This run uses the IHP SG13G2 PDK with a modified .lib file. The gates' delay, capacitance and power values were changed, so the results differ from those of the original IHP SG13G2. The other PDK files (.lef, .gds, wire RC) are unchanged.

$ cat src/rtl/rv32_bus_pkg.sv
// Shared types and helpers for the picorv32 bus fabric: FSM states, error
// cause codes and the address-to-region decode.
package rv32_bus_pkg;

  typedef enum logic [1:0] {
    IDLE,
    BUSY,
    ERR
  } bus_state_t;

  typedef enum logic [1:0] {
    CAUSE_NONE     = 2'b00,
    CAUSE_UNMAPPED = 2'b01,
    CAUSE_TIMEOUT  = 2'b10
  } err_cause_t;

  // Extracts the region field; widths of 32 or more keep the whole shifted word.
  function automatic logic [31:0] region_of(input logic [31:0] addr,
                                            input int unsigned sel_lsb = 28,
                                            input int unsigned sel_width = 4);
    logic [31:0] mask;
    mask = (sel_width >= 32) ? 32'hFFFF_FFFF : ((32'd1 << sel_width) - 32'd1);
    return (addr >> sel_lsb) & mask;
  endfunction

endpackage

$ cat src/rtl/rv32_bus_watchdog.sv
// Saturating stall timer for the bus fabric. Expires on the stalled cycle that
// would bring the count up to TIMEOUT_CYCLES.
module rv32_bus_watchdog #(
  parameter int TIMEOUT_CYCLES = 255
) (
  input  logic clk,
  input  logic reset_n,
  input  logic clear,
  input  logic enable,
  output logic expired
);

  localparam int W = $clog2(TIMEOUT_CYCLES + 1);
  localparam logic [W-1:0] LIMIT = W'(TIMEOUT_CYCLES);
  localparam logic [W-1:0] LAST  = W'(TIMEOUT_CYCLES - 1);

  logic [W-1:0] count;

  always_ff @(posedge clk or negedge reset_n) begin
    if (!reset_n)
      count <= '0;
    else if (clear)
      count <= '0;
    else if (enable && count != LIMIT)
      count <= count + 1'b1;
  end

  assign expired = enable && (count >= LAST);

endmodule

$ cat src/rtl/rv32_bus_fabric.sv
// Registered address decoder and response mux between picorv32 and its bus
// targets, with unmapped/timeout termination and sticky error capture.
module rv32_bus_fabric
  import rv32_bus_pkg::*;
#(
  parameter int          NUM_SLAVES     = 4,
  parameter int          SEL_LSB        = 28,
  parameter int          SEL_WIDTH      = 4,
  parameter int          TIMEOUT_CYCLES = 255,
  parameter logic [31:0] ERR_DATA       = 32'hDEADBEEF
) (
  input  logic                    clk,
  input  logic                    reset_n,
  input  logic                    rv32_valid,
  output logic                    rv32_ready,
  input  logic [31:0]             rv32_addr,
  output logic [31:0]             rv32_rdata,
  output logic [NUM_SLAVES-1:0]   slv_valid,
  input  logic [NUM_SLAVES-1:0]   slv_ready,
  input  logic [32*NUM_SLAVES-1:0] slv_rdata,
  output logic                    err_irq,
  input  logic                    err_clear,
  output logic [31:0]             err_addr,
  output logic [1:0]              err_cause
);

  localparam int SW = (NUM_SLAVES > 1) ? $clog2(NUM_SLAVES) : 1;

  bus_state_t  state, state_next;
  logic [SW-1:0] sel;
  logic [31:0] addr_q;
  logic [31:0] region;
  logic        mapped;
  logic        sel_ready;
  logic [31:0] sel_rdata;
  logic        expired;
  logic        err_entry;
  logic        err_flag;
  logic [31:0] entry_addr;
  err_cause_t  entry_cause;
  err_cause_t  cause_q;

  assign region = region_of(rv32_addr, SEL_LSB, SEL_WIDTH);
  assign mapped = region < 32'(NUM_SLAVES);

  always_comb begin
    sel_ready = 1'b0;
    sel_rdata = '0;
    for (int i = 0; i < NUM_SLAVES; i++) begin
      if (int'(sel) == i) begin
        sel_ready = slv_ready[i];
        sel_rdata = slv_rdata[32*i +: 32];
      end
    end
  end

  always_ff @(posedge clk or negedge reset_n) begin
    if (!reset_n)
      state <= IDLE;
    else
      state <= state_next;
  end

  // The address is sampled every idle cycle so the decode is registered.
  always_ff @(posedge clk or negedge reset_n) begin
    if (!reset_n) begin
      sel    <= '0;
      addr_q <= '0;
    end else if (state == IDLE) begin
      sel    <= region[SW-1:0];
      addr_q <= rv32_addr;
    end
  end

  always_comb begin
    state_next = state;
    case (state)
      IDLE: if (rv32_valid) state_next = mapped ? BUSY : ERR;
      BUSY: begin
        if (!rv32_valid || sel_ready)
          state_next = IDLE;
        else if (expired)
          state_next = ERR;
      end
      ERR:     state_next = IDLE;
      default: state_next = IDLE;
    endcase
  end

  always_comb begin
    rv32_ready = 1'b0;
    rv32_rdata = '0;
    slv_valid  = '0;
    case (state)
      BUSY: begin
        for (int i = 0; i < NUM_SLAVES; i++)
          slv_valid[i] = rv32_valid && (int'(sel) == i);
        rv32_ready = sel_ready;
        rv32_rdata = sel_rdata;
      end
      ERR: begin
        rv32_ready = 1'b1;
        rv32_rdata = ERR_DATA;
      end
      default: ;
    endcase
  end

  rv32_bus_watchdog #(
    .TIMEOUT_CYCLES(TIMEOUT_CYCLES)
  ) u_watchdog (
    .clk    (clk),
    .reset_n(reset_n),
    .clear  ((state == IDLE) && (state_next == BUSY)),
    .enable ((state == BUSY) && !sel_ready),
    .expired(expired)
  );

  assign err_entry   = (state != ERR) && (state_next == ERR);
  assign entry_cause = (state == IDLE) ? CAUSE_UNMAPPED : CAUSE_TIMEOUT;
  assign entry_addr  = (state == IDLE) ? rv32_addr : addr_q;

  // First error wins until cleared; a capture in the clearing cycle still lands.
  always_ff @(posedge clk or negedge reset_n) begin
    if (!reset_n) begin
      err_flag <= 1'b0;
      err_addr <= '0;
      cause_q  <= CAUSE_NONE;
    end else if (err_entry && (!err_flag || err_clear)) begin
      err_flag <= 1'b1;
      err_addr <= entry_addr;
      cause_q  <= entry_cause;
    end else if (err_clear) begin
      err_flag <= 1'b0;
      err_addr <= '0;
      cause_q  <= CAUSE_NONE;
    end
  end

  assign err_irq   = err_flag;
  assign err_cause = cause_q;

endmodule

$ cat config.mk
export PLATFORM = ihp-sg13g2
export DESIGN_NAME = rv32_bus_fabric
export DESIGN_NICKNAME = d
export VERILOG_FILES = /design/src/rtl/rv32_bus_pkg.sv /design/src/rtl/rv32_bus_watchdog.sv /design/src/rtl/rv32_bus_fabric.sv
export SDC_FILE = /design/constraint.sdc
export NUM_CORES = 1
export LEC_CHECK = 0
export BUFFER_PORTS_ARGS = -buffer_cell sg13g2_buf_2
export CAP_MARGIN = 40
export CORE_MARGIN = 22
export CORE_UTILIZATION = 35
export DETAILED_ROUTE_END_ITERATION = 8
export LIB_FILES = /design/modified/sg13g2_stdcell_typ_1p20V_25C.lib
export SYNTH_ARGS = -nofsm -noshare
export SYNTH_HDL_FRONTEND = slang
export SYNTH_HIERARCHICAL = 1
export SYNTH_SLANG_ARGS = --single-unit
$ cat constraint.sdc
create_clock -name clk -period 4.1 [get_ports clk]
set_input_delay 1.23 -clock clk [delete_from_list [all_inputs] [get_ports clk]]
set_output_delay 1.23 -clock clk [all_outputs]
set_load 0.05 [all_outputs]
$ cat ihp-sg13g2_excerpts/config.mk
# Excerpt of ihp-sg13g2/config.mk
# A value set with ?= is a default, which the design's own settings replace.
export DONT_USE_CELLS += \
sg13g2_lgcp_1 \
sg13g2_sighold \
sg13g2_slgcp_1 \
sg13g2_dfrbp_2
export CORE_MARGIN ?= 17.5
export PLACE_DENSITY ?= 0.65
export MIN_ROUTING_LAYER    ?= Metal2
export MAX_ROUTING_LAYER    ?= Metal5
$ cat ihp-sg13g2_excerpts/tech.lef
# Excerpt of ihp-sg13g2/lef/sg13g2_tech.lef
LAYER Metal1
  TYPE ROUTING ;
  DIRECTION HORIZONTAL ;
  PITCH 0.42 ;
  WIDTH 0.16 ;
END Metal1
LAYER Metal2
  TYPE ROUTING ;
  DIRECTION VERTICAL ;
  PITCH 0.48 ;
  WIDTH 0.20 ;
END Metal2
LAYER Metal3
  TYPE ROUTING ;
  DIRECTION HORIZONTAL ;
  PITCH 0.42 ;
  WIDTH 0.20 ;
END Metal3
LAYER Metal4
  TYPE ROUTING ;
  DIRECTION VERTICAL ;
  PITCH 0.48 ;
  WIDTH 0.20 ;
END Metal4
LAYER Metal5
  TYPE ROUTING ;
  DIRECTION HORIZONTAL ;
  PITCH 0.42 ;
  WIDTH 0.20 ;
END Metal5
# Excerpt of ihp-sg13g2/lef/sg13g2_stdcell.lef
SITE CoreSite
  CLASS CORE ;
  SIZE 0.48 BY 3.78 ;
END CoreSite
$ cat ihp-sg13g2_excerpts/setRC.tcl
# Excerpt of ihp-sg13g2/setRC.tcl
# kohm/um and pF/um, for estimates until the routed wires are extracted.
set_layer_rc -layer Metal2 -resistance 2.53519E-03 -capacitance 1.69121E-04
set_layer_rc -layer Metal3 -resistance 1.54329E-03 -capacitance 1.82832E-04
set_layer_rc -layer Metal4 -resistance 6.31424E-04 -capacitance 1.66454E-04
set_layer_rc -layer Metal5 -resistance 6.84051E-04 -capacitance 8.57431E-05
set_wire_rc -signal -resistance 2.07259E-03 -capacitance 1.73072E-04
set_wire_rc -clock -resistance 2.48603E-03 -capacitance 1.44812E-04
$ cat ihp-sg13g2_excerpts/modified/cells.lib
/* modified .lib (not the original values) */
/* An excerpt, not the whole library; the values are the modified ones that the flow read. Cells:
   for some kinds of gate, the type with the most total area after synthesis of the first run. It
   also covers part of the worst setup path after synthesis of the first run. Some of that path's
   arcs have their delay table, with only the index points near the path's slews and loads. The
   other tables are samples, cut to their first index points. Other cells, attributes and tables are
   omitted. */
/* /design/modified/sg13g2_stdcell_typ_1p20V_25C.lib (modified) */
library (sg13g2_stdcell_typ_1p20V_25C) {
  delay_model : table_lookup;
  capacitive_load_unit (1,pf);
  leakage_power_unit : "1pW";
  time_unit : "1ns";
  voltage_unit : "1V";
  nom_voltage : 1.2;
  power_lut_template (POWER_7x7ds1) {
    variable_1 : input_transition_time;
    variable_2 : total_output_net_capacitance;
  }
  lu_table_template (TIMING_DELAY_7x7ds1) {
    variable_1 : input_net_transition;
    variable_2 : total_output_net_capacitance;
  }
  power_lut_template (passive_POWER_7x1ds1) {
    variable_1 : input_transition_time;
  }
  cell (sg13g2_a221oi_1) {
    area : 14.5152;
    cell_leakage_power : 175.22;
    pin (Y) {
      direction : "output";
      function : "!((A1*A2)+(B1*B2)+C1)";
      timing () {
        related_pin : "A1";
        timing_sense : negative_unate;
        timing_type : combinational;
        cell_rise (TIMING_DELAY_7x7ds1) {
          index_1 ("0.0186, 0.0966");
          index_2 ("0.001, 0.0234, 0.039");
          values ( \
            "0.142031, 0.408776, 0.591745", \
            "0.179732, 0.449274, 0.632698" \
          );
        }
      }
    }
    pin (A1) {
      direction : "input";
      capacitance : 0.00207658;
    }
    pin (A2) {
      direction : "input";
      capacitance : 0.00210173;
    }
    pin (B1) {
      direction : "input";
      capacitance : 0.00204717;
    }
    pin (B2) {
      direction : "input";
      capacitance : 0.00211441;
    }
    pin (C1) {
      direction : "input";
      capacitance : 0.00199913;
    }
  }
  cell (sg13g2_and2_1) {
    area : 9.072;
    cell_leakage_power : 121.097;
    pin (X) {
      direction : "output";
      function : "(A*B)";
      timing () {
        related_pin : "A";
        timing_sense : positive_unate;
        timing_type : combinational;
        cell_rise (TIMING_DELAY_7x7ds1) {
          index_1 ("0.0186, 0.0966");
          index_2 ("0.001, 0.0234, 0.039");
          values ( \
            "0.0729272, 0.14859, 0.196664", \
            "0.108336, 0.18507, 0.233059" \
          );
        }
      }
    }
    pin (A) {
      direction : "input";
      capacitance : 0.00211032;
    }
    pin (B) {
      direction : "input";
      capacitance : 0.00210498;
    }
  }
  cell (sg13g2_buf_1) {
    area : 7.2576;
    cell_leakage_power : 144.515;
    pin (X) {
      direction : "output";
      function : "A";
      timing () {
        related_pin : "A";
        timing_sense : positive_unate;
        timing_type : combinational;
        cell_rise (TIMING_DELAY_7x7ds1) {
          index_1 ("0.0186, 0.0966, 0.174");
          index_2 ("0.001, 0.0234");
          values ( \
            "0.0661022, 0.153369", \
            "0.110356, 0.198473", \
            "0.138038, 0.227136" \
          );
        }
      }
    }
    pin (A) {
      direction : "input";
      capacitance : 0.00199178;
    }
  }
  cell (sg13g2_dfrbpq_1) {
    area : 48.9888;
    cell_leakage_power : 699.407;
    pin (Q) {
      direction : "output";
      function : "IQ";
      timing () {
        related_pin : "CLK";
        timing_sense : non_unate;
        timing_type : rising_edge;
        cell_rise (TIMING_DELAY_7x7ds1) {
          index_1 ("0.0186, 0.0966, 0.174");
          index_2 ("0.001, 0.0234, 0.039");
          values ( \
            "0.257915, 0.365567, 0.437039", \
            "0.319907, 0.428508, 0.500171", \
            "0.362261, 0.470662, 0.542307" \
          );
        }
      }
    }
    pin (CLK) {
      direction : "input";
      capacitance : 0.00293586;
      internal_power () {
        rise_power (passive_POWER_7x1ds1) {
          index_1 ("0.0186, 0.0966");
          values ( \
            "0.0104945, 0.0101275" \
          );
        }
      }
    }
    pin (D) {
      direction : "input";
      capacitance : 0.0015048;
    }
    pin (RESET_B) {
      direction : "input";
      capacitance : 0.00539186;
    }
    ff (IQ,IQN) {
      clear : "RESET_B'";
      clocked_on : "CLK";
      next_state : "D";
    }
  }
  cell (sg13g2_inv_1) {
    area : 5.4432;
    cell_leakage_power : 82.5342;
    pin (Y) {
      direction : "output";
      function : "!(A)";
      timing () {
        related_pin : "A";
        timing_sense : negative_unate;
        timing_type : combinational;
        cell_rise (TIMING_DELAY_7x7ds1) {
          index_1 ("0.0186, 0.0966, 0.174");
          index_2 ("0.001, 0.0234, 0.039");
          values ( \
            "0.0376334, 0.155361, 0.234491", \
            "0.0728951, 0.233104, 0.315386", \
            "0.0905105, 0.294685, 0.386564" \
          );
        }
      }
    }
    pin (A) {
      direction : "input";
      capacitance : 0.00206456;
    }
  }
  cell (sg13g2_mux4_1) {
    area : 38.1024;
    cell_leakage_power : 804.407;
    pin (X) {
      direction : "output";
      function : "(A0*(!S0*!S1))+(A1*(S0*!S1))+(A2*(!S0*S1))+(A3*(S0*S1))";
      timing () {
        related_pin : "A0";
        timing_sense : positive_unate;
        timing_type : combinational;
        cell_rise (TIMING_DELAY_7x7ds1) {
          index_1 ("0.0186, 0.0966");
          index_2 ("0.001, 0.0234");
          values ( \
            "0.254362, 0.401774", \
            "0.315325, 0.462987" \
          );
        }
      }
      internal_power () {
        related_pin : "S1";
        rise_power (POWER_7x7ds1) {
          index_1 ("0.0186, 0.0966");
          index_2 ("0.001, 0.0234");
          values ( \
            "0.00654409, 0.00680739", \
            "0.00680229, 0.0071212" \
          );
        }
      }
    }
    pin (A0) {
      direction : "input";
      capacitance : 0.00239286;
    }
    pin (A1) {
      direction : "input";
      capacitance : 0.00237338;
    }
    pin (A2) {
      direction : "input";
      capacitance : 0.0023917;
    }
    pin (A3) {
      direction : "input";
      capacitance : 0.00244482;
    }
    pin (S0) {
      direction : "input";
      capacitance : 0.00709395;
    }
    pin (S1) {
      direction : "input";
      capacitance : 0.00431552;
    }
  }
  cell (sg13g2_nand2_1) {
    area : 7.2576;
    cell_leakage_power : 70.6837;
    pin (Y) {
      direction : "output";
      function : "!(A*B)";
      timing () {
        related_pin : "A";
        timing_sense : negative_unate;
        timing_type : combinational;
        cell_fall (TIMING_DELAY_7x7ds1) {
          index_1 ("0.0186, 0.0966, 0.174");
          index_2 ("0.001, 0.0234");
          values ( \
            "0.0373851, 0.153936", \
            "0.0656347, 0.205343", \
            "0.0815581, 0.249486" \
          );
        }
      }
      internal_power () {
        related_pin : "B";
        rise_power (POWER_7x7ds1) {
          index_1 ("0.0186, 0.0966, 0.174");
          index_2 ("0.001, 0.0234");
          values ( \
            "0.00163043, 0.00175375", \
            "0.00150292, 0.00163996", \
            "0.00160016, 0.00158842" \
          );
        }
      }
    }
    pin (A) {
      direction : "input";
      capacitance : 0.00256848;
    }
    pin (B) {
      direction : "input";
      capacitance : 0.00265053;
    }
  }
  cell (sg13g2_nor2b_1) {
    area : 9.072;
    cell_leakage_power : 135.468;
    pin (Y) {
      direction : "output";
      function : "!(A+!B_N)";
    }
    pin (A) {
      direction : "input";
      capacitance : 0.00304042;
    }
    pin (B_N) {
      direction : "input";
      capacitance : 0.00235657;
    }
  }
  cell (sg13g2_nor3_1) {
    area : 9.072;
    pin (Y) {
      direction : "output";
      function : "!(A+B+C)";
      timing () {
        related_pin : "C";
        timing_sense : negative_unate;
        timing_type : combinational;
        cell_rise (TIMING_DELAY_7x7ds1) {
          index_1 ("0.0186, 0.0966, 0.174");
          index_2 ("0.0234, 0.039, 0.0648");
          values ( \
            "0.324997, 0.498497, 0.784958", \
            "0.362356, 0.536537, 0.823784", \
            "0.400872, 0.574655, 0.862186" \
          );
        }
      }
    }
    pin (A) {
      direction : "input";
      capacitance : 0.00313142;
    }
    pin (B) {
      direction : "input";
      capacitance : 0.00314315;
    }
    pin (C) {
      direction : "input";
      capacitance : 0.00301471;
    }
  }
  cell (sg13g2_o21ai_1) {
    area : 9.072;
    cell_leakage_power : 183.628;
    pin (Y) {
      direction : "output";
      function : "!((A1+A2)*B1)";
      timing () {
        related_pin : "A1";
        timing_sense : negative_unate;
        timing_type : combinational;
        cell_rise (TIMING_DELAY_7x7ds1) {
          index_1 ("0.0186, 0.0966, 0.174");
          index_2 ("0.001, 0.0234, 0.039");
          values ( \
            "0.12232, 0.409237, 0.605701", \
            "0.174487, 0.468539, 0.66552", \
            "0.208408, 0.51929, 0.716992" \
          );
        }
      }
    }
    pin (A1) {
      direction : "input";
      capacitance : 0.00354013;
    }
    pin (A2) {
      direction : "input";
      capacitance : 0.00350763;
    }
    pin (B1) {
      direction : "input";
      capacitance : 0.00337011;
    }
  }
  cell (sg13g2_or2_1) {
    area : 9.072;
    cell_leakage_power : 191.875;
    pin (X) {
      direction : "output";
      function : "(A+B)";
      timing () {
        related_pin : "A";
        timing_sense : positive_unate;
        timing_type : combinational;
        cell_rise (TIMING_DELAY_7x7ds1) {
          index_1 ("0.0186, 0.0966");
          index_2 ("0.001, 0.0234");
          values ( \
            "0.081168, 0.176171", \
            "0.134684, 0.23044" \
          );
        }
      }
    }
    pin (A) {
      direction : "input";
      capacitance : 0.00234531;
    }
    pin (B) {
      direction : "input";
      capacitance : 0.00218226;
    }
  }
}
(results with the modified .lib)
# The excerpt's cells in the synthesized netlist of the first run
# synth_cell_usage
cell	n	area_um2
dfrbpq_1	79	3870.1
mux4_1	33	1257.4
nand2_1	100	725.8
a221oi_1	32	464.5
o21ai_1	40	362.9
buf_1	34	246.8
and2_1	12	108.9
nor2b_1	9	81.6
nor3_1	8	72.6
inv_1	5	27.2
or2_1	2	18.1
types not in the excerpt (13)	140	1712.8
all cells	494	8948.6

# Cell delays on the worst setup path before layout of the first run
# Ideal clock, no wire load.
# synth_path_start
kind	input-to-output
port_arrival_ns	1.2300
# synth_path_arcs
cell	pins	edges	in_slew_ns	output_load_pF	arc_delay_ns
nand2_1	A to Y	rise to fall	0.0000	0.0090	0.0704
nor3_1	C to Y	fall to rise	0.0918	0.0500	0.6566
# synth_capture
t_arrival_ns	1.9570
t_required_ns	2.8700
path_slack_ns	0.9130

(results with the modified .lib)
==> results of run 1 <==
==> stage by stage <==
| step | cells | hold WS [ns] |
|---|---|---|
| floorplan | 494 | 0.4672 |
| global placement | 769 | 0.4940 |
| detailed placement | 769 | 0.5009 |
| CTS | 787 | 0.5222 |
| global route | 787 | 0.5486 |
| finish | 787 | 0.5196 |
==> power groups by stage <==
| stage | clock network, mW | logic [mW] | registers [mW] |
|---|---|---|---|
| global route | 0.873 | 0.622 | 1.18 |
| detailed placement | 0 | 0.584 | 1.18 |
| global placement | 0 | 0.575 | 1.18 |
| CTS | 0.845 | 0.586 | 1.17 |
| floorplan | 0 | 0.290 | 1.26 |
| finish | 0.835 | 0.584 | 1.17 |
==> worst reg2reg max path, delay by kind of cell, from the launching register on <==
kind / cells / stage delay [ns]
mux: 1 / 0.71
buf+inv: 3 / 0.65
simple gates: 7 / 1.14
flops: 1 / 0.51
==> cells in the final DEF, fill, tap and decap left out, drive strengths merged <==
cell type    n
nor3         8
or2          2
nand3b      34
a21oi        7
dfrbpq      79
buf        349
o21ai       40
a221oi      32
a21o        25
nand3        4
inv          5
mux2         1
and2        12
nand2      100
and4         3
nor2         5
and3         3
nor2b        9
mux4        33
nand4       36
==> cells by family after synthesis <==
logic type	Yosys count	synth area share, %
AND/OR/NAND/NOR	216	22.18
AO/OA/AOI/OAI	104	13.50
multiplexers	34	14.25
buffers and inverters	61	6.813
flip-flops	79	43.25
==> Yosys cell counts <==
cell type	instances
inv_1	5
or2_1	2
a21o_1	25
nor3_1	8
o21ai_1	40
nand2_1	100
nand3_1	4
buf_2	11
a221oi_1	32
nor2_1	5
dfrbpq_1	79
buf_1	34
buf_16	1
nand4_1	36
mux2_1	1
a21oi_1	7
nor2b_1	9
and3_1	3
and4_1	3
buf_4	5
buf_8	5
and2_1	12
nand3b_1	34
mux4_1	33
==> registers in the layout, indices dropped and copies added (netlist names) <==
name,flops
sel,2
addr_q,32
err_addr,32
err_cause,2
u_watchdog/count,8
err_irq,1
state,2
==> layout make-up <==
| class | count | area (um^2) |
|---|---|---|
| fillers | 1480 | 13330 |
| multi-input cells | 354 | 4469 |
| flip-flops and latches | 79 | 3870 |
| repair buffers | 331 | 2838 |
| clock buffers | 18 | 763.9 |
| inverters | 5 | 27.22 |
==> layer usage <==
layer / global-route usage [%] / share of wire, % / vias to the layer above / routed length, um
Metal1: - / - / 2534 / -
Metal2: 17.53 / 45 / 2356 / 11760
Metal3: 15.14 / 53 / 109 / 13700
Metal4: 0 / 2.0 / 0 / 524
Metal5: 0 / 0 / - / 0
==> path summary, 6_finish.rpt <==
path | cells after the start | to | slack [ns] | start
worst max-delay path | 5 | rv32_rdata[15] | 0.36 | sel[0]$_DFFE_PN0P_
worst min-delay path | 2 | addr_q[31]$_DFF_PN0_ | 0.52 | addr_q[31]$_DFF_PN0_
worst max register to register | 11 | err_addr[11]$_DFFE_PN0P_ | 0.87 | sel[0]$_DFFE_PN0P_
worst min register to register | 2 | addr_q[31]$_DFF_PN0_ | 0.52 | addr_q[31]$_DFF_PN0_
max in group asynchronous | 4 | addr_q[26]$_DFF_PN0_ | 1.90 | reset_n
min in group asynchronous | 1 | err_addr[16]$_DFFE_PN0P_ | 1.21 | reset_n
==> impl_metrics.yaml, run 1 <==
global_route:
  grt_pass1_vias: 5265
  grt_max_degree: 17
  grt.total_usage_pct: 8.122
  antenna_found_initial: 0
  gr-total-overflow: 0
  grt_pass1_wl_um: 38100
sta:
  max_freq_ghz: 0.2674
  post-route-min-period_ns: 3.740
  finalHoldViolCount: 0
  setup_viol: 0
  clock_skew_ns: 0.004777
  slew_headroom_pct: 77.51
  setup_slack_ns: 0.3604
  worst_pin_slew_ns: 0.5638
  final.setup.tns_ns: 0
  fin_crit_sh_pct: 91.21
  drv_fanout: 1
  rsz0062_at_grt: "false"
  slew_violations: 0
clock_tree:
  cts_buffers: 17
  hold_buffers: 0
  cts_max_level: 4
  clockBufferDepth: 2
  cts_tree: "built"
  cts.sinks: 79
  insertion_delay_ns: 0.38
  ctsResizeCount: 0
  post-cts-setup-buffer-count: 0
  cts_root_buffer: "buf_8"
  path_clk_slew_ns: 0.04
place:
  gp_congestion: 0.6901
  dpl_worst_slack_ns: 0.3019
  dp_hpwl_um: 22110
  placedInstanceArea_mm2: 0.01120
  io_buffers: 239
detailed_routing:
  drt_iter0_drc: 225
  viasPerCell: 6.352
  dr.pass1.iters: 4
  drc_errors: 0
  post_drt_wl_per_cell_um: 33.01
  ant_nets: 0
  vias: 4999
  routed_wl_um: 25980
logic_synthesis:
  yosysTopAreaCellShare_pct: 43.25
  synth_seq_cells: 79
  seq_area_frac_synth_pct: 43.25
  syn_nets: 662
  yosys.area.top_type: "dfrbpq_1"
  avgSynthCellArea_um2: 18.11
  synth_area_mm2: 0.008949
  synth_area_leaders: "dfrbpq_1 43%, mux4_1 14%, nand2_1 8.1%"
  ys_warn_count: 4
  ys_types: 24
  synthCells: 494
run_status:
  outcome: "finished with violations"
  violations: "max-fanout violations"
setup_path:
  cp.arrival_ns: 2.51
  cpMostUsedCell: "buf_1"
  end_kind: "output pin"
  crit_family: "buffers and inverters"
  cp-start-kind: "flip-flop"
  worstSetupPathType: "reg -> out"
  worstPathRequired_ns: 2.87
  crit_path_cell_trace: "buf_1 > buf_1 > mux4_1 > a21o_1 > buf_2"
  cp_slowest_stage_delay_ns: 0.58
  critical_path.max_fanout: 8
  critical_path_buf_inv_count: 3
  cpMaxStageDelayCell: "mux4_1"
layout:
  fin_area_mm2: 0.01197
  num_antenna_cells: 0
  syn2layout_area_growth_pct: 33.74
  drive_gt1_share_pct: 32.78
  utilization_pct: 47.30
  final_nets: 956
die:
  num_tap_cells: 0
  die_x_um: 203.9
  ios: 240
  core_area_mm2: 0.02530
  initial_core_util_pct: 35.37
  die_h_um: 203.9
  die_area_mm2: 0.04158
  num_rows: 42
power:
  switchingPower_mw: 0.6281
  clkPwrFrac_pct: 32.2
  peakVddDrop_uv: 2044
  p_leak_nw: 892.1
  p_int_mw: 1.962
  seqPwrFrac_pct: 45.2
  power.total_mw: 2.591
  p_per_area_mw_per_mm2: 216.5
  swShare_pct: 24.24
  combPwrFrac_pct: 22.6
min_path:
  hold_class: "reg -> reg"
run:
  max_cap_violations: 0
(Power assumes the default switching activity.)
==> inputs of run 2 (changes only) <==
--- a/config.mk
+++ b/config.mk
@@ -5,12 +5,15 @@
 export SDC_FILE = /design/constraint.sdc
 export NUM_CORES = 1
 export LEC_CHECK = 0
+export ABC_CLOCK_PERIOD_IN_PS = 4100
 export BUFFER_PORTS_ARGS = -buffer_cell sg13g2_buf_2
 export CAP_MARGIN = 40
+export CORE_ASPECT_RATIO = 0.6
 export CORE_MARGIN = 22
 export CORE_UTILIZATION = 35
 export DETAILED_ROUTE_END_ITERATION = 8
 export LIB_FILES = /design/modified/sg13g2_stdcell_typ_1p20V_25C.lib
+export SETUP_SLACK_MARGIN = 0.05
 export SYNTH_ARGS = -nofsm -noshare
 export SYNTH_HDL_FRONTEND = slang
 export SYNTH_HIERARCHICAL = 1
(results with the modified .lib)
==> run 2 against run 1 <==
- clock power rose by 1%
- global-route usage increased by 0.51 points
- the flow still finishes with violations (max-fanout violations)
- highest routed layer unchanged
- setup slack worse by 0.035 ns
- first-iteration DRC count is 8.0% higher
- core utilization up 0.66 points
- largest cell class unchanged
- final cell count fell by 0.76%
- sequential power about the same
- flip-flop and latch count did not move
==> impl_metrics.yaml, run 2 (same netlist as run 1, synthesis figures left out) <==
sta:
  slew_headroom_pct: 82.37
  max_freq_ghz: 0.2649
  setup_slack_ns: 0.3250
  final.setup.tns_ns: 0
  rsz0062_at_grt: "false"
  setup_viol: 0
  fin_crit_sh_pct: 92.07
  post-route-min-period_ns: 3.775
  slew_violations: 0
  clock_skew_ns: 0.005736
  finalHoldViolCount: 0
  worst_pin_slew_ns: 0.4420
  drv_fanout: 1
detailed_routing:
  viasPerCell: 6.426
  dr.pass1.iters: 4
  wl_metal2_um: 15730
  routed_wl_um: 27740
  ant_nets: 0
  drc_errors: 0
  vias: 5019
  routed-wl-metal3_um: 11440
  post_drt_wl_per_cell_um: 35.52
  drt_iter0_drc: 243
  metal4_wirelength_um: 570
global_route:
  grt_pass1_wl_um: 40550
  gr-total-overflow: 0
  metal4_usage_pct: 0.06260
  grt_max_degree: 17
  metal3_usage_pct: 13.27
  antenna_found_initial: 0
  grt.total_usage_pct: 8.634
  use_metal2_pct: 22.16
  gr-max-usage-layer: "Metal2"
  grt_pass1_vias: 5310
clock_tree:
  path_clk_slew_ns: 0.04
  post-cts-setup-buffer-count: 0
  cts_root_buffer: "buf_8"
  cts_tree: "built"
  ctsResizeCount: 0
  clockBufferDepth: 2
  insertion_delay_ns: 0.38
  cts.sinks: 79
  cts_max_level: 4
  cts_buffers: 17
  hold_buffers: 0
die:
  die_x_um: 250.4
  die_h_um: 167.9
  core_area_mm2: 0.02491
  die_area_mm2: 0.04204
  num_tap_cells: 0
  num_rows: 32
  initial_core_util_pct: 35.93
  ios: 240
min_path:
  hold_class: "reg -> reg"
place:
  place_inst: 763
  dpl_worst_slack_ns: 0.4838
  placedInstanceArea_mm2: 0.01118
  dp_hpwl_um: 23660
  io_buffers: 239
  gp_congestion: 0.5390
setup_path:
  worstPathRequired_ns: 2.87
  critical_path.max_fanout: 8
  cpMostUsedCell: "buf_1"
  cpMaxStageDelayCell: "dfrbpq_1"
  worstSetupPathType: "reg -> out"
  cp_slowest_stage_delay_ns: 0.52
  crit_family: "buffers and inverters"
  cp-start-kind: "flip-flop"
  critical_path_buf_inv_count: 4
  end_kind: "output pin"
  crit_path_cell_trace: "buf_1 > buf_1 > buf_1 > mux4_1 > and2_1 > buf_2"
  cp.arrival_ns: 2.55
layout:
  fin_area_mm2: 0.01195
  syn2layout_area_growth_pct: 33.50
  finalNonFillerCells: 781
  final_nets: 950
  final_common_cell: "buf_2"
  drive_gt1_share_pct: 34.57
  largestRegisters: "addr_q x32, err_addr x32, u_watchdog/count x8"
  layout_common_cells: "252 x buf_2, 100 x nand2_1, 79 x dfrbpq_1"
  num_antenna_cells: 0
run_status:
  outcome: "finished with violations"
  violations: "max-fanout violations"
run:
  max_cap_violations: 0
power:
  p_leak_nw: 873.8
  power.total_mw: 2.605
  p_per_area_mw_per_mm2: 218.1
  peakVddDrop_uv: 3251
## run 2: cell count changes in the layout (fill, tap and decap cells not counted)
cell,before,now
buf_1,91,73
buf_2,240,252
## run 2: final timing paths
path / start / end / slack, ns / depth (start not counted)
setup / recovery: sel[0]$_DFFE_PN0P_ / rv32_rdata[24] / 0.32 / 6
hold / removal: addr_q[21]$_DFF_PN0_ / addr_q[21]$_DFF_PN0_ / 0.52 / 2
setup reg to reg: sel[0]$_DFFE_PN0P_ / err_addr[3]$_DFFE_PN0P_ / 1.04 / 11
hold reg to reg: addr_q[21]$_DFF_PN0_ / addr_q[21]$_DFF_PN0_ / 0.52 / 2
max in group asynchronous: reset_n / err_addr[14]$_DFFE_PN0P_ / 1.90 / 4
min in group asynchronous: reset_n / err_addr[9]$_DFFE_PN0P_ / 1.24 / 1
## run 2: routing by layer
| layer | share of wire, % | vias up |
|---|---|---|
| Metal1 | - | 2518 |
| Metal2 | 57 | 2393 |
| Metal3 | 41 | 108 |
| Metal4 | 2.1 | 0 |
| Metal5 | 0 | - |
## run 2: where the power goes
part	switching [mW]	internal, mW	total [mW]
registers	0.0481	1.13	1.17
clock network	0.241	0.602	0.843
logic	0.352	0.236	0.588
total	0.641	1.96	2.60
## run 2: worst reg2reg max path, stage by stage, from the launching register on
cell      delay, ns
dfrbpq_1       0.52
mux4_1         0.67
nor2b_1        0.13
and2_1         0.12
and4_1         0.19
and2_1         0.11
nand3b_1       0.14
buf_1          0.20
buf_1          0.19
buf_1          0.21
a221oi_1       0.23
nand3b_1       0.14
## run 2: cell type report
| cell class | count | area (um^2) |
|---|---|---|
| Clock buffer | 18 | 763.9 |
| Timing Repair Buffer | 325 | 2816 |
| Sequential cell | 79 | 3870 |
| Inverter | 5 | 27.22 |
| Multi-Input combinational cell | 354 | 4469 |
| Fill cell | 1448 | 12960 |
## run 2: stage by stage
stage               hold slack (ns)  utilization [%]
global route                 0.5457            47.96
floorplan                    0.4672                -
CTS                          0.5185            47.96
detailed placement           0.4998            44.89
finish                       0.5247            47.96
global placement             0.4932            44.89
==> inputs of run 3 (changes only) <==
--- a/config.mk
+++ b/config.mk
@@ -5,7 +5,7 @@
 export SDC_FILE = /design/constraint.sdc
 export NUM_CORES = 1
 export LEC_CHECK = 0
-export ABC_CLOCK_PERIOD_IN_PS = 4100
+export ABC_CLOCK_PERIOD_IN_PS = 4030
 export BUFFER_PORTS_ARGS = -buffer_cell sg13g2_buf_2
 export CAP_MARGIN = 40
 export CORE_ASPECT_RATIO = 0.6
==> constraint.sdc (replaced) <==
create_clock -name clk -period 4.03 [get_ports clk]
set_input_delay 1.209 -clock clk [delete_from_list [all_inputs] [get_ports clk]]
set_output_delay 1.209 -clock clk [all_outputs]
set_load 0.05 [all_outputs]
(results with the modified .lib)
==> run 3 against run 2 <==
- the flow still finishes with violations (max-fanout violations)
- final cell count increased by 0.13%
- register-to-register slack got worse by 0.08 ns
- sequential share of layout area about the same
- routed wire length decreased by 2.1%
- die area unchanged
- sequential power about the same
- cell area about the same
- setup slack improved by 0.026 ns
- worst hold slack got worse by 0.0079 ns
- power increased by 1.8%
- largest cell class unchanged
- largest power group unchanged
==> impl_metrics.yaml, run 3 (same netlist as run 1, synthesis figures left out) <==
detailed_routing:
  viasPerCell: 6.477
  vias: 5065
  dr.pass1.iters: 4
  post_drt_wl_per_cell_um: 34.73
  routed_wl_um: 27160
  drc_errors: 0
  ant_nets: 0
  drt_iter0_drc: 205
sta:
  drv_fanout: 1
  setup_viol: 0
  post-route-min-period_ns: 3.679
  rsz0062_at_grt: "false"
  worst_pin_slew_ns: 0.4006
  finalHoldViolCount: 0
  slew_violations: 0
  slew_headroom_pct: 84.03
  fin_crit_sh_pct: 91.30
  worst_hold_slack_ns: 0.5169
  max_freq_ghz: 0.2718
  final.setup.tns_ns: 0
  clock_skew_ns: 0.004675
global_route:
  grt_pass1_vias: 5326
  metal3_usage_pct: 13.06
  use_metal2_pct: 22.27
  grt_max_degree: 17
  metal4_usage_pct: 0
  gr-max-usage-layer: "Metal2"
  grt.total_usage_pct: 8.585
  antenna_found_initial: 0
  grt_pass1_wl_um: 40420
  gr-total-overflow: 0
clock_tree:
  insertion_delay_ns: 0.39
  ctsResizeCount: 0
  cts_root_buffer: "buf_8"
  hold_buffers: 0
  cts_buffers: 17
  cts_tree: "built"
  cts.sinks: 79
  post-cts-setup-buffer-count: 0
  path_clk_slew_ns: 0.04
  clockBufferDepth: 2
  cts_max_level: 4
die:
  die_x_um: 250.4
  num_tap_cells: 0
  die_h_um: 167.9
  die_area_mm2: 0.04204
  initial_core_util_pct: 35.93
  ios: 240
  core_area_mm2: 0.02491
  num_rows: 32
setup_path:
  reg2reg_depth: 11
  worstPathRequired_ns: 2.82
  worstSetupPathType: "reg -> out"
  end_kind: "output pin"
  critical_path.max_fanout: 8
  cp-start-kind: "flip-flop"
  cp.arrival_ns: 2.47
layout:
  syn2layout_area_growth_pct: 33.39
  fin_area_mm2: 0.01194
  drive_gt1_share_pct: 33.38
  num_antenna_cells: 0
  layout_common_cells: "243 x buf_2, 100 x nand2_1, 83 x buf_1"
  final_nets: 951
  largestRegisters: "addr_q x32, err_addr x32, u_watchdog/count x8"
  final_common_cell: "buf_2"
  utilization_pct: 47.92
power:
  peakVddDrop_uv: 2380
  p_per_area_mw_per_mm2: 222.1
  p_leak_nw: 870.6
  power.total_mw: 2.651
place:
  io_buffers: 239
  dp_hpwl_um: 23010
  gp_congestion: 0.5111
  placedInstanceArea_mm2: 0.01117
min_path:
  worstHoldPathCells: 2
  hold_class: "reg -> reg"
run:
  max_cap_violations: 0
run_status:
  violations: "max-fanout violations"
  outcome: "finished with violations"
==> run 3: changes by cell type in the layout (fill, tap and decap cells not counted) <==
| cell | change |
|---|---|
| buf_2 | -9 |
| buf_1 | +10 |
==> run 3: routing by layer <==
metal	vias to the layer above	wire length, um
Metal5	-	0
Metal2	2464	15510
Metal4	0	408
Metal1	2521	-
Metal3	80	11240
==> run 3: report_power, final <==
group / internal, mW / switching, mW
clock: 0.613 / 0.250
combinational: 0.239 / 0.354
sequential: 1.14 / 0.0489
==> run 3: cell type report <==
| cell class | instances | area (um^2) |
|---|---|---|
| multi-input cells | 354 | 4469 |
| fillers | 1465 | 12970 |
| clock buffers | 18 | 763.9 |
| flip-flops and latches | 79 | 3870 |
| inverters | 5 | 27.22 |
| repair buffers | 326 | 2807 |
==> run 3: metrics by stage <==
step	setup slack, ns	cells
after floorplan	0.8850	494
after global placement	0.4947	764
after detailed placement	0.3767	764
after CTS	0.3546	782
after global routing	0.2177	782
final	0.3506	782
==> run 3: final timing paths <==
path                                       from                        to  slack (ns)
min                        addr_q[11]$_DFF_PN0_      addr_q[11]$_DFF_PN0_        0.52
min reg2reg                addr_q[11]$_DFF_PN0_      addr_q[11]$_DFF_PN0_        0.52
min in group asynchronous               reset_n  err_addr[15]$_DFFE_PN0P_        1.22
max in group asynchronous               reset_n        sel[0]$_DFFE_PN0P_        1.94
max reg2reg                  sel[0]$_DFFE_PN0P_   err_addr[5]$_DFFE_PN0P_        0.96
max                          sel[1]$_DFFE_PN0P_            rv32_rdata[20]        0.35
==> run 3: critical path, cell delays in order, from the launching register on <==
cell and delay (ns):
dfrbpq_1 0.53, buf_1 0.37, buf_2 0.36, mux4_1 0.52, and2_1 0.10, buf_2 0.20
